<file path="src/rtl/array_source_if.sv">
`default_nettype none
// +----------------------------------------------------------------------+
// | Module : array_source_if                                             |
// | Brief  : Request / array handoff bundle between the array source and |
// |          its consumer (sorter). master = source, slave = consumer.   |
// | Rev    : 1.0  initial release                                        |
// +----------------------------------------------------------------------+
interface array_source_if #(
  parameter int N_ELEMS = 10,
  parameter int ELEM_W  = 4
) ();
  logic                        gen_req;
  logic                        arr_ready;
  logic                        arr_valid;
  logic [N_ELEMS*ELEM_W-1:0]   nums_arr;
  logic                        gen_busy;
  logic [7:0]                  gen_count;

  modport master (
    input  gen_req,
    input  arr_ready,
    output arr_valid,
    output nums_arr,
    output gen_busy,
    output gen_count
  );

  modport slave (
    output gen_req,
    output arr_ready,
    input  arr_valid,
    input  nums_arr,
    input  gen_busy,
    input  gen_count
  );
endinterface
`default_nettype wire

</file>
<file path="src/rtl/array_source.sv">
`default_nettype none
// +----------------------------------------------------------------------+
// | Module : array_source                                                |
// | Brief  : Fills N_ELEMS pseudo-random values (0..MAX_VAL) from a      |
// |          free-running 16-bit Galois LFSR on request and presents the |
// |          array on a stable packed bus with a valid/ready handshake.  |
// |          Optional macro ARRAY_SOURCE_UNIQUE_EN: reject candidates    |
// |          already present in the partial array (distinct values).    |
// | Rev    : 1.0  initial release                                        |
// +----------------------------------------------------------------------+
module array_source #(
  parameter int          N_ELEMS = 10,
  parameter int          ELEM_W  = 4,
  parameter int          MAX_VAL = 9,
  parameter logic [15:0] SEED    = 16'hACE1
) (
  input  logic          clk,
  input  logic          rst_n,
  array_source_if.master bus
);

  localparam int                  c_IDX_W    = (N_ELEMS > 1) ? $clog2(N_ELEMS) : 1;
  localparam int                  c_ARR_W    = N_ELEMS * ELEM_W;
  localparam logic [c_IDX_W-1:0]  c_LAST_IDX = c_IDX_W'(N_ELEMS - 1);
  localparam logic [c_IDX_W-1:0]  c_ONE_IDX  = c_IDX_W'(1);
  localparam logic [ELEM_W-1:0]   c_MAX      = ELEM_W'(MAX_VAL);
  localparam logic [15:0]         c_MASK     = 16'hB400;
  // An all-zero seed would lock the LFSR, so it is promoted to 1.
  localparam logic [15:0]         c_SEED     = (SEED == 16'h0000) ? 16'h0001 : SEED;

  // Parameter sanity, caught at elaboration.
  generate
    if (MAX_VAL >= (1 << ELEM_W)) begin : g_bad_max_val
      $error("array_source: MAX_VAL must fit in ELEM_W bits");
    end
`ifdef ARRAY_SOURCE_UNIQUE_EN
    if (MAX_VAL + 1 < N_ELEMS) begin : g_bad_unique_range
      $error("array_source: too few legal values for a distinct array");
    end
`endif
  endgenerate

  typedef enum logic [1:0] {
    S_IDLE    = 2'd0,
    S_FILL    = 2'd1,
    S_PRESENT = 2'd2
  } state_t;

  state_t               r_state, w_state_nxt;
  logic [15:0]          r_lfsr,  w_lfsr_nxt;
  logic [c_IDX_W-1:0]   r_idx,   w_idx_nxt;
  logic [c_ARR_W-1:0]   r_work,  w_work_nxt;
  logic [c_ARR_W-1:0]   r_nums,  w_nums_nxt;
  logic [7:0]           r_count, w_count_nxt;

  logic [ELEM_W-1:0]    w_cand;
  logic                 w_in_range;
  logic                 w_dup;
  logic                 w_accept;

  // Galois step; runs in every state so request timing perturbs the sequence.
  assign w_lfsr_nxt = {1'b0, r_lfsr[15:1]} ^ (r_lfsr[0] ? c_MASK : 16'h0000);

  assign w_cand     = r_lfsr[ELEM_W-1:0];
  assign w_in_range = (w_cand <= c_MAX);

`ifdef ARRAY_SOURCE_UNIQUE_EN
  // Only slots below the fill index hold values of the current array.
  logic [N_ELEMS-1:0] w_dup_vec;
  generate
    for (genvar j = 0; j < N_ELEMS; j++) begin : g_dup
      assign w_dup_vec[j] = (c_IDX_W'(j) < r_idx) &&
                            (r_work[j*ELEM_W +: ELEM_W] == w_cand);
    end
  endgenerate
  assign w_dup = |w_dup_vec;
`else
  assign w_dup = 1'b0;
`endif

  assign w_accept = w_in_range && !w_dup;

  // Next-state and datapath updates for the IDLE / FILL / PRESENT sequence.
  always_comb begin
    w_state_nxt = r_state;
    w_idx_nxt   = r_idx;
    w_work_nxt  = r_work;
    w_nums_nxt  = r_nums;
    w_count_nxt = r_count;

    case (r_state)
      S_IDLE: begin
        if (bus.gen_req) begin
          w_state_nxt = S_FILL;
          w_idx_nxt   = '0;
        end
      end

      S_FILL: begin
        // Requests are ignored here; a rejected candidate simply costs a cycle.
        if (w_accept) begin
          w_work_nxt[int'(r_idx)*ELEM_W +: ELEM_W] = w_cand;
          if (r_idx == c_LAST_IDX) begin
            w_nums_nxt  = w_work_nxt;
            w_state_nxt = S_PRESENT;
            w_idx_nxt   = '0;
          end else begin
            w_idx_nxt   = r_idx + c_ONE_IDX;
          end
        end
      end

      S_PRESENT: begin
        // A handshake always counts, even when a new request arrives with it.
        if (bus.arr_ready) begin
          w_count_nxt = r_count + 8'd1;
        end
        if (bus.gen_req) begin
          w_state_nxt = S_FILL;
          w_idx_nxt   = '0;
        end else if (bus.arr_ready) begin
          w_state_nxt = S_IDLE;
        end
      end

      default: begin
        w_state_nxt = S_IDLE;
        w_idx_nxt   = '0;
      end
    endcase
  end

  // State and datapath registers; reset aborts any fill immediately.
  always_ff @(posedge clk or negedge rst_n) begin
    if (!rst_n) begin
      r_state <= S_IDLE;
      r_lfsr  <= c_SEED;
      r_idx   <= '0;
      r_work  <= '0;
      r_nums  <= '0;
      r_count <= '0;
    end else begin
      r_state <= w_state_nxt;
      r_lfsr  <= w_lfsr_nxt;
      r_idx   <= w_idx_nxt;
      r_work  <= w_work_nxt;
      r_nums  <= w_nums_nxt;
      r_count <= w_count_nxt;
    end
  end

  assign bus.arr_valid = (r_state == S_PRESENT);
  assign bus.gen_busy  = (r_state == S_FILL);
  assign bus.nums_arr  = r_nums;
  assign bus.gen_count = r_count;

endmodule
`default_nettype wire

</file>
<file path="src/flat_wrapper.sv">
// flat-port wrapper written by rule: the top's interface ports become plain ports
module array_source_flat 
#(
  parameter int          N_ELEMS = 10,
  parameter int          ELEM_W  = 4,
  parameter int          MAX_VAL = 9,
  parameter logic [15:0] SEED    = 16'hACE1
)
  (clk, rst_n, bus_gen_req, bus_arr_ready, bus_arr_valid, bus_nums_arr, bus_gen_busy, bus_gen_count);
  array_source_if #(.N_ELEMS(N_ELEMS), .ELEM_W(ELEM_W)) bus_i ();
  input  logic clk;
  input  logic rst_n;
  input wire logic [$bits(bus_i.gen_req)-1:0] bus_gen_req;
  input wire logic [$bits(bus_i.arr_ready)-1:0] bus_arr_ready;
  output wire logic [$bits(bus_i.arr_valid)-1:0] bus_arr_valid;
  output wire logic [$bits(bus_i.nums_arr)-1:0] bus_nums_arr;
  output wire logic [$bits(bus_i.gen_busy)-1:0] bus_gen_busy;
  output wire logic [$bits(bus_i.gen_count)-1:0] bus_gen_count;
  assign bus_i.gen_req = bus_gen_req;
  assign bus_i.arr_ready = bus_arr_ready;
  assign bus_arr_valid = bus_i.arr_valid;
  assign bus_nums_arr = bus_i.nums_arr;
  assign bus_gen_busy = bus_i.gen_busy;
  assign bus_gen_count = bus_i.gen_count;
  array_source #(.N_ELEMS(N_ELEMS), .ELEM_W(ELEM_W), .MAX_VAL(MAX_VAL), .SEED(SEED)) u_core (.clk(clk), .rst_n(rst_n), .bus(bus_i));
endmodule
</file>
<file path="config.mk">
export PLATFORM = asap7
export DESIGN_NAME = array_source_flat
export DESIGN_NICKNAME = d
export VERILOG_FILES = /design/src/rtl/array_source_if.sv /design/src/rtl/array_source.sv /design/src/flat_wrapper.sv
export SDC_FILE = /design/constraint.sdc
export NUM_CORES = 1
export LEC_CHECK = 0
export ABC_AREA = 1
export BUFFER_PORTS_ARGS = -buffer_cell BUFx2_ASAP7_75t_R
export CAP_MARGIN = 10
export CELL_PAD_IN_SITES_DETAIL_PLACEMENT = 0
export CELL_PAD_IN_SITES_GLOBAL_PLACEMENT = 1
export CORE_ASPECT_RATIO = 0.8
export CORE_MARGIN = 1.2
export CORE_UTILIZATION = 36
export CORNER = TC
export CTS_CLUSTER_SIZE = 14
export DETAILED_ROUTE_END_ITERATION = 16
export PLACE_DENSITY = 0.69
export SLEW_MARGIN = 5
export SYNTH_ARGS = -nofsm -noshare
export SYNTH_HDL_FRONTEND = slang
export SYNTH_SLANG_ARGS = --single-unit
</file>
<file path="constraint.sdc">
# times in ps, capacitances in fF
create_clock -name clk -period 710 [get_ports clk]
set_clock_uncertainty 5 [all_clocks]
set_input_delay 213 -clock clk [delete_from_list [all_inputs] [get_ports clk]]
set_output_delay 213 -clock clk [all_outputs]
set_load 1 [all_outputs]
</file>
==> results of run 1 <==
==> synthesized netlist by cell type (2+ instances only) <==
cell type / count / area share
AND2x2_ASAP7_75t_R: 68 / 0.078
AND3x1_ASAP7_75t_R: 5 / 0.0058
AO21x1_ASAP7_75t_R: 39 / 0.045
AOI21x1_ASAP7_75t_R: 71 / 0.11
BUFx2_ASAP7_75t_R: 13 / 0.012
BUFx3_ASAP7_75t_R: 5 / 0.0058
BUFx6f_ASAP7_75t_R: 2 / 0.0038
DFFASRHQNx1_ASAP7_75t_R: 106 / 0.53
INVx1_ASAP7_75t_R: 75 / 0.043
INVx2_ASAP7_75t_R: 2 / 0.0015
NAND2x1_ASAP7_75t_R: 34 / 0.039
NOR2x1_ASAP7_75t_R: 51 / 0.059
NOR2x2_ASAP7_75t_R: 2 / 0.0038
OA21x2_ASAP7_75t_R: 12 / 0.016
OAI21x1_ASAP7_75t_R: 12 / 0.018
XOR2x2_ASAP7_75t_R: 9 / 0.019
==> worst paths after layout <==
path | to | depth (start not counted) | startpoint | slack (ps)
max | u_core.r_work[32] | 8 | u_core.r_state[1] | 222
min | u_core.r_lfsr[8] | 1 | u_core.r_lfsr[9] | 35
max reg2reg | u_core.r_work[32] | 8 | u_core.r_state[1] | 222
min reg2reg | u_core.r_lfsr[8] | 1 | u_core.r_lfsr[9] | 35
max in group asynchronous | u_core.bus.nums_arr[10] | 2 | rst_n | 389
min in group asynchronous | u_core.bus.nums_arr[33] | 1 | rst_n | 158
==> layer usage <==
metal | vias to the layer above | track usage | routed length (um)
M1 | 1785 | - | -
M2 | 2717 | 0.147 | 600
M3 | 162 | 0.121 | 673
M4 | 34 | 0.0183 | 80
M5 | 0 | 0.0136 | 26
M6 | 0 | 0 | 0
M7 | - | 0 | 0
==> per-stage QoR <==
stage,utilization,cells,hold slack [ps],setup slack [ps]
after floorplan,-,619,41.6,339
after global placement,0.417,748,42.2,237
after detailed placement,0.417,748,42.2,232
after CTS,0.425,764,35.2,230
after global routing,0.425,764,37.1,203
final,0.425,764,34.6,222
==> logic make-up (layout without fill, tap and decap cells) <==
family / count (synthesis) / count (layout) / synth area share
buffers and inverters: 99 / 150 / 0.0692
AO/OA/AOI/OAI: 135 / 135 / 0.190
other: 1 / 106 / 0.000575
XOR/XNOR: 9 / 9 / 0.0190
flip-flops: 106 / 106 / 0.528
AND/OR/NAND/NOR: 164 / 164 / 0.193
==> state kept, by name, indices dropped and copies added (netlist names) <==
| register | cells |
|---|---|
| u_core.bus.gen_count | 8 |
| u_core.r_state | 2 |
| u_core.r_lfsr | 16 |
| u_core.r_work | 36 |
| u_core.r_idx | 4 |
| u_core.bus.nums_arr | 40 |
==> worst reg2reg max path: cells and delay by family, from the launching register on <==
| kind | cells | stage delay, ps |
|---|---|---|
| compound gates | 1 | 14 |
| simple gates | 3 | 100 |
| buf+inv | 4 | 271 |
| flops | 1 | 77 |
==> layout make-up <==
class,count,share of cell area
clock buffers,9,0.0105
well taps,94,0.0314
clock inverters,7,0.00751
flip-flops and latches,106,0.460
multi-input cells,308,0.350
repair buffers,56,0.0474
inverters,78,0.0397
tie cells,106,0.0531
==> power by group through the flow <==
stage / Combinational (mW) / Sequential (mW) / Clock (mW)
2_1_floorplan: 0.312 / 0.274 / 0
6_report: 0.365 / 0.275 / 0.0920
5_1_grt: 0.389 / 0.279 / 0.0998
3_5_place_dp: 0.369 / 0.281 / 0
4_1_cts: 0.370 / 0.275 / 0.0951
3_3_place_gp: 0.365 / 0.279 / 0
==> results.tsv, run 1 <==
metric	value	unit
antenna-violating nets left	0	
outcome	finished, final reports clean	
insertion delay of the later-clocked pin in the worst-skew pair	68	ps
via count of the routed design	4698	
syn_area_per_cell	0.148	sq um
proportion of synthesized flip-flops having asynchronous set or reset	1.00	
global-route usage over all layers	0.0612	
Sinks on Clock Net	106	
CP Launch Type	register	
top fanout value on the critical path	39	
worst path arrival time	531	ps
Root Driver	BUFx4_ASAP7_75t_R	
Switching Fraction	0.416	
first-pass GRT wire length	2280	um
placement row count	47	
hold-fix buffers at CTS	0	
cell chain of the critical path	INVx2 -> NOR2x2 -> INVx3 -> NOR2x2 -> BUFx3 -> INVx1 -> AND2x2 -> AOI21x1	
cell count after synthesis	514	
delay-heaviest family, CP	buffers and inverters	
Placer Congestion	0.518	
Seq cells post-synth	106	
number of clock buffers inserted by TritonCTS	9	
max cap viols	0	
Post-Syn Area	76.1	sq um
clock transition at the register clock pins on the worst setup and hold paths after CTS	33	ps
post-CTS resize count	0	
maximum number of pins on one net before global-route repair	58	
crit path time final	488	ps
part of the power in the clock network	0.126	
count of buffer and inverter cells on the critical path	4	
area of combinational cells with multiple inputs	30.6	sq um
kind of critical path	register to register	
Via-to-Cell Ratio	6.15	
Post-CTS Setup Bufs	0	
total congestion overflow after global routing	0	
slew margin rel.	0.257	
Combinational Power Share	0.499	
violation count after the first detailed-route iteration	67	
Pre-antenna DRT Iters	4	
via count of the first global-routing pass	4548	
Layout Nets	669	
cell occurring most often along the worst timing path	NOR2x2_ASAP7_75t_R	
clock tree from TritonCTS	built	
Antenna Cells	0	
required time reported for the critical path endpoint	753	ps
share of the clock period used by the worst path	0.687	
area of all sequential standard cells	40.2	sq um
critical path's largest stage delay	137	ps
post-synthesis sequential area ratio	0.528	
total of buffers placed on input and output ports	53	
area overhead of the layout relative to synthesis	14.8	%
relative contribution of sequential cells to total power	0.376	
number of library cell types mapped by synthesis	24	
Slew Limit Fails	0	
power density normalized to cell area	8380	mW/mm^2
Wirelength per Cell	1.81	um
Hold Crit Class	register to register	
internal power of the cells	0.427	mW
area of the placeable core	206	sq um
Boundary Pins	54	
Placed Area	85.7	sq um
count of endpoints failing setup in the final report	0	
fillcell total	1047	
half-perimeter wire length after placement	938	um
unrepaired setup endpoints after global routing	false	
most frequently used flop master after synthesis	DFFASRHQNx1_ASAP7_75t_R	
net switching power	0.304	mW
FMAX	2.05	GHz
initial core utilization	0.370	
Die Footprint	287	sq um
CP endpoint kind	register	
crit path max-delay cell type	INVx1_ASAP7_75t_R	
total length of routed wires	1380	um
total power draw	0.732	mW
Synth warnings	1	
slew of the pin with the lowest slew margin	238	ps
commonest non-fill, non-tap cells in the layout	DFFASRHQNx1_ASAP7_75t_R, TIEHIx1_ASAP7_75t_R, INVx1_ASAP7_75t_R, AOI21x1_ASAP7_75t_R, AND2x2_ASAP7_75t_R	
fraction of layout cells with a size suffix above 1	0.249	
Fin Setup TNS	0	ps
overall die width	18.7	um
leakage power	56.0	nW
remaining routing DRC violations	0	
CTS H-tree lvls	3	
Die Y	15.4	um
maximum number of buffers from clock root to sink	2	
worst-case vdd ir drop	2.27	mV
finished layout cell area	87.3	sq um
final hold violations	0	
No activity file was read; power rests on OpenSTA's default activity.
==> run 2, diff against run 1 <==
==> constraint.sdc (replaced) <==
# times in ps, capacitances in fF
create_clock -name clk -period 490 [get_ports clk]
set_clock_uncertainty 5 [all_clocks]
set_input_delay 147 -clock clk [delete_from_list [all_inputs] [get_ports clk]]
set_output_delay 147 -clock clk [all_outputs]
set_load 1 [all_outputs]
==> run 2 against run 1 <==
  * Sequential share of layout area is 0.50 points lower
  * Global-route usage hardly changed
  * Flip-flop and latch count stayed put
  * Final area is 1.1% higher
  * Routed wire length is 1.6% higher
  * Utilization is 0.47 points higher
  * Clock-buffer cell count stayed put
  * Worst setup slack worse by 120 ps
  * Via count is 1.0% higher
  * Sequential power is 45% higher
  * Critical path type is now register to primary output
  * Largest power group unchanged
  * Highest routed layer unchanged
==> results.tsv, run 2 (synthesis results as in run 1) <==
metric	value	unit
outcome	finished, final reports clean	
CTS H-tree lvls	3	
critical hold path startpoint	u_core.r_lfsr[7]	
power density normalized to cell area	12100	mW/mm^2
Boundary Pins	54	
Root Driver	BUFx4_ASAP7_75t_R	
count of cells along the worst register-to-register path	9	
placement row count	47	
antenna-violating nets left	0	
total congestion overflow after global routing	0	
first-pass GRT wire length	2290	um
Via-to-Cell Ratio	6.18	
count of buffer and inverter cells on the critical path	2	
crit path max-delay cell type	DFFASRHQNx1_ASAP7_75t_R	
maximum number of pins on one net before global-route repair	59	
hold-fix buffers at CTS	0	
FMAX	2.58	GHz
final setup margin	103	ps
Placer Congestion	0.510	
overall die width	18.7	um
CP Launch Type	register	
terminating pin of the worst hold path	u_core.r_lfsr[6]	
Fin Setup TNS	0	ps
slew margin rel.	0.556	
cell chain of the critical path	INVx1 -> NOR2x1 -> BUFx2	
critical path's largest stage delay	85	ps
CP endpoint kind	primary output	
fillcell total	1066	
initial core utilization	0.370	
crit path time final	387	ps
fraction of layout cells with a size suffix above 1	0.254	
final hold violations	0	
area of all sequential standard cells	40.2	sq um
Die Y	15.4	um
count of endpoints failing setup in the final report	0	
finished layout cell area	88.3	sq um
top fanout value on the critical path	4	
commonest non-fill, non-tap cells in the layout	DFFASRHQNx1_ASAP7_75t_R, TIEHIx1_ASAP7_75t_R, INVx1_ASAP7_75t_R, AOI21x1_ASAP7_75t_R, AND2x2_ASAP7_75t_R	
delay-heaviest family, CP	flip-flops	
Post-CTS Setup Bufs	0	
Largest register FFs	40	
start of the worst register-to-register path	u_core.r_state[1]	
number of stages on the worst hold path	1	
clock tree from TritonCTS	built	
global-route usage over all layers	0.0609	
area overhead of the layout relative to synthesis	16.1	%
remaining routing DRC violations	0	
total length of routed wires	1400	um
number of cells on the critical path	3	
total of buffers placed on input and output ports	53	
max cap viols	0	
Pre-antenna DRT Iters	3	
clock transition at the register clock pins on the worst setup and hold paths after CTS	34	ps
post-CTS resize count	0	
pre-CTS setup slack	125	ps
violation count after the first detailed-route iteration	64	
worst-case vdd ir drop	3.77	mV
leakage power	56.9	nW
half-perimeter wire length after placement	987	um
Sinks on Clock Net	106	
Slew Limit Fails	0	
via count of the routed design	4745	
via count of the first global-routing pass	4489	
share of the clock period used by the worst path	0.790	
insertion delay of the later-clocked pin in the worst-skew pair	69	ps
maximum number of buffers from clock root to sink	2	
kind of critical path	register to primary output	
worst hold slack across all endpoints	38.2	ps
Hold Crit Class	register to register	
area of combinational cells with multiple inputs	30.6	sq um
number of clock buffers inserted by TritonCTS	9	
Antenna Cells	0	
area of the placeable core	206	sq um
required time reported for the critical path endpoint	338	ps
worst path arrival time	235	ps
Die Footprint	287	sq um
Wirelength per Cell	1.83	um
RR Endpoint	u_core.r_idx[1]	
unrepaired setup endpoints after global routing	false	
FF-to-FF setup slack	121	ps
Layout Nets	673	
Placed Area	86.2	sq um
slew of the pin with the lowest slew margin	142	ps
==> run 2: cell count changes in the layout (fill, tap and decap cells not counted), sizes merged <==
| cell | delta |
|---|---|
| BUF | +4 |
| CKINVDC | +2 |
| INV | -2 |
==> run 2: worst reg2reg max path: stages, from the launching register on <==
cell and delay [ps]:
DFFASRHQNx1_ASAP7_75t_R 77, INVx2_ASAP7_75t_R 21, NOR2x2_ASAP7_75t_R 25, INVx3_ASAP7_75t_R 17
NOR2x2_ASAP7_75t_R 17, BUFx3_ASAP7_75t_R 49, INVx1_ASAP7_75t_R 38, BUFx3_ASAP7_75t_R 48
OR3x1_ASAP7_75t_R 46, OAI21x1_ASAP7_75t_R 9
==> run 2: layer usage <==
layer | part of all wire | routed length, um | GRT usage | vias to the layer above
M1 | - | - | - | 1793
M2 | 0.43 | 606 | 0.150 | 2750
M3 | 0.48 | 671 | 0.116 | 166
M4 | 0.070 | 98 | 0.0202 | 36
M5 | 0.018 | 25 | 0.0130 | 0
M6 | 0 | 0 | 0 | 0
M7 | 0 | 0 | 0 | -
==> run 2: worst max-delay path by stage <==
stage | startpoint | endpoint | slack [ps]
floorplan | bus_arr_ready | u_core.bus.gen_count[4] | 185
global placement | u_core.r_lfsr[3] | u_core.r_idx[1] | 130
detailed placement | u_core.r_state[1] | u_core.r_idx[1] | 125
CTS | u_core.r_state[0] | bus_arr_valid | 100
global route | u_core.r_state[0] | bus_arr_valid | 91
finish | u_core.r_state[0] | bus_arr_valid | 103
==> run 2: layout make-up <==
| class | instances | area share |
|---|---|---|
| clock inverter | 7 | 0.0130 |
| tie | 106 | 0.0525 |
| multi-input combinational | 308 | 0.346 |
| timing repair buffer | 60 | 0.0522 |
| tap | 94 | 0.0310 |
| sequential | 106 | 0.455 |
| inverter | 78 | 0.0393 |
| clock buffer | 9 | 0.0104 |
==> run 2: per-stage QoR <==
step                std cells  total power, mW   util
floorplan                 619            0.849      -
global placement          752            0.937  0.419
detailed placement        752            0.945  0.419
CTS                       768             1.08  0.429
global route              768             1.12  0.429
finish                    768             1.07  0.429
==> run 2: report_power, final <==
part / leakage [nW] / switching [mW] / internal [mW] / total [mW]
clock: 2.00 / 0.0949 / 0.0428 / 0.138
sequential: 17.7 / 0.0533 / 0.345 / 0.399
combinational: 37.2 / 0.301 / 0.234 / 0.535
total: 56.9 / 0.449 / 0.622 / 1.07
==> run 3, diff against run 2 <==
==> constraint.sdc (replaced) <==
# times in ps, capacitances in fF
create_clock -name clk -period 370 [get_ports clk]
set_clock_uncertainty 5 [all_clocks]
set_input_delay 111 -clock clk [delete_from_list [all_inputs] [get_ports clk]]
set_output_delay 111 -clock clk [all_outputs]
set_load 1 [all_outputs]
==> run 3 against run 2 <==
  * Combinational power grew 33%
  * Flip-flop and latch count is the same
  * Routed wire length shrank 0.64%
  * Non-clock buffer count grew 5
  * Via count is essentially flat
  * Die area is the same
  * Cell count grew 0.52%
  * Sequential power grew 32%
  * Critical endpoint unchanged
==> results.tsv, run 3 (synthesis results as in run 1) <==
metric	value	unit
post-CTS resize count	0	
total of buffers placed on input and output ports	53	
Boundary Pins	54	
hold-fix buffers at CTS	0	
Placed Area	86.7	sq um
violation count after the first detailed-route iteration	95	
Fin Setup TNS	0	ps
count of endpoints failing setup in the final report	0	
crit path time final	344	ps
half-perimeter wire length after placement	994	um
max cap viols	0	
Hold Crit Class	register to register	
Root Driver	BUFx4_ASAP7_75t_R	
FMAX	2.90	GHz
maximum number of pins on one net before global-route repair	44	
top fanout value on the critical path	4	
area of all sequential standard cells	40.2	sq um
Switching Fraction	0.402	
worst path arrival time	228	ps
insertion delay of the later-clocked pin in the worst-skew pair	67	ps
clock transition at the register clock pins on the worst setup and hold paths after CTS	29	ps
total congestion overflow after global routing	0	
Slew Limit Fails	0	
antenna-violating nets left	0	
number of instances in the placed design	757	
area of the placeable core	206	sq um
via count of the routed design	4747	
initial core utilization	0.370	
Sinks on Clock Net	106	
CTS H-tree lvls	3	
kind of critical path	register to primary output	
Combinational Power Share	0.498	
Via-to-Cell Ratio	6.15	
unrepaired setup endpoints after global routing	false	
internal power of the cells	0.852	mW
Post-CTS Setup Bufs	0	
first-pass GRT wire length	2270	um
Placer Congestion	0.519	
final hold violations	0	
placement row count	47	
Largest register FFs	40	
worst hold slack across all endpoints	37.4	ps
outcome	finished, final reports clean	
commonest non-fill, non-tap cells in the layout	DFFASRHQNx1_ASAP7_75t_R, TIEHIx1_ASAP7_75t_R, INVx1_ASAP7_75t_R, AOI21x1_ASAP7_75t_R, AND2x2_ASAP7_75t_R	
global-route usage over all layers	0.0607	
fillcell total	1047	
Die Footprint	287	sq um
area of combinational cells with multiple inputs	30.6	sq um
via count of the first global-routing pass	4457	
total length of routed wires	1390	um
required time reported for the critical path endpoint	254	ps
share of the clock period used by the worst path	0.931	
number of clock buffers inserted by TritonCTS	9	
Antenna Cells	0	
fraction of layout cells with a size suffix above 1	0.258	
clock tree from TritonCTS	built	
slew of the pin with the lowest slew margin	178	ps
CP Launch Type	register	
power density normalized to cell area	16100	mW/mm^2
remaining routing DRC violations	0	
Layout Nets	678	
Die Y	15.4	um
slew margin rel.	0.442	
CP endpoint kind	primary output	
non-filler instance count after layout	772	
finished layout cell area	88.4	sq um
Wirelength per Cell	1.80	um
part of the power in the clock network	0.131	
leakage power	58.0	nW
maximum number of buffers from clock root to sink	2	
worst-case vdd ir drop	4.61	mV
relative contribution of sequential cells to total power	0.371	
overall die width	18.7	um
Pre-antenna DRT Iters	3	
net switching power	0.572	mW
area overhead of the layout relative to synthesis	16.3	%
-- run 3: critical path, stage by stage (launching register included) --
cell	delay (ps)
DFFASRHQNx1_ASAP7_75t_R	82
INVx1_ASAP7_75t_R	30
NOR2x1_ASAP7_75t_R	23
BUFx2_ASAP7_75t_R	26
-- run 3: power groups by stage --
stage | clock network (mW) | registers [mW] | logic (mW)
after detailed placement | 0 | 0.539 | 0.716
after floorplan | 0 | 0.526 | 0.598
after global placement | 0 | 0.537 | 0.708
after global routing | 0.202 | 0.536 | 0.753
after CTS | 0.192 | 0.529 | 0.719
final | 0.186 | 0.528 | 0.709
-- run 3: final cells by class --
type,instances,share of cell area
Inverter,78,0.0392
Tap cell,94,0.0310
Timing Repair Buffer,65,0.0577
Tie cell,106,0.0524
Multi-Input combinational cell,308,0.346
Clock inverter,1,0.000824
Sequential cell,106,0.454
Clock buffer,14,0.0186
-- run 3: path summary, 6_finish.rpt --
path / slack [ps] / startpoint / cells past startpoint / to
max in group asynchronous: 202 / rst_n / 2 / u_core.r_work[5]
hold reg to reg: 37 / u_core.r_lfsr[6] / 1 / u_core.r_lfsr[5]
setup reg to reg: 56 / u_core.r_idx[0] / 7 / u_core.bus.nums_arr[10]
min in group asynchronous: 45 / rst_n / 1 / u_core.bus.nums_arr[34]
hold / removal: 37 / u_core.r_lfsr[6] / 1 / u_core.r_lfsr[5]
setup / recovery: 26 / u_core.r_state[0] / 3 / bus_arr_valid
-- run 3: through the flow --
| stage | total power, mW | worst slack (ps) | util |
|---|---|---|---|
| after floorplan | 1.12 | 101 | - |
| after global placement | 1.24 | 63.9 | 0.422 |
| after detailed placement | 1.25 | 61.9 | 0.422 |
| after CTS | 1.44 | 22.6 | 0.430 |
| after global routing | 1.49 | 10.9 | 0.430 |
| final | 1.42 | 25.6 | 0.430 |
-- run 3: routing by layer --
layer	wire [um]	track usage	part of all wire	vias to the layer above
M7	0	0	0	-
M6	0	0	0	0
M5	24	0.0125	0.017	0
M4	101	0.0204	0.073	35
M3	659	0.116	0.47	192
M2	607	0.149	0.44	2718
M1	-	-	-	1802
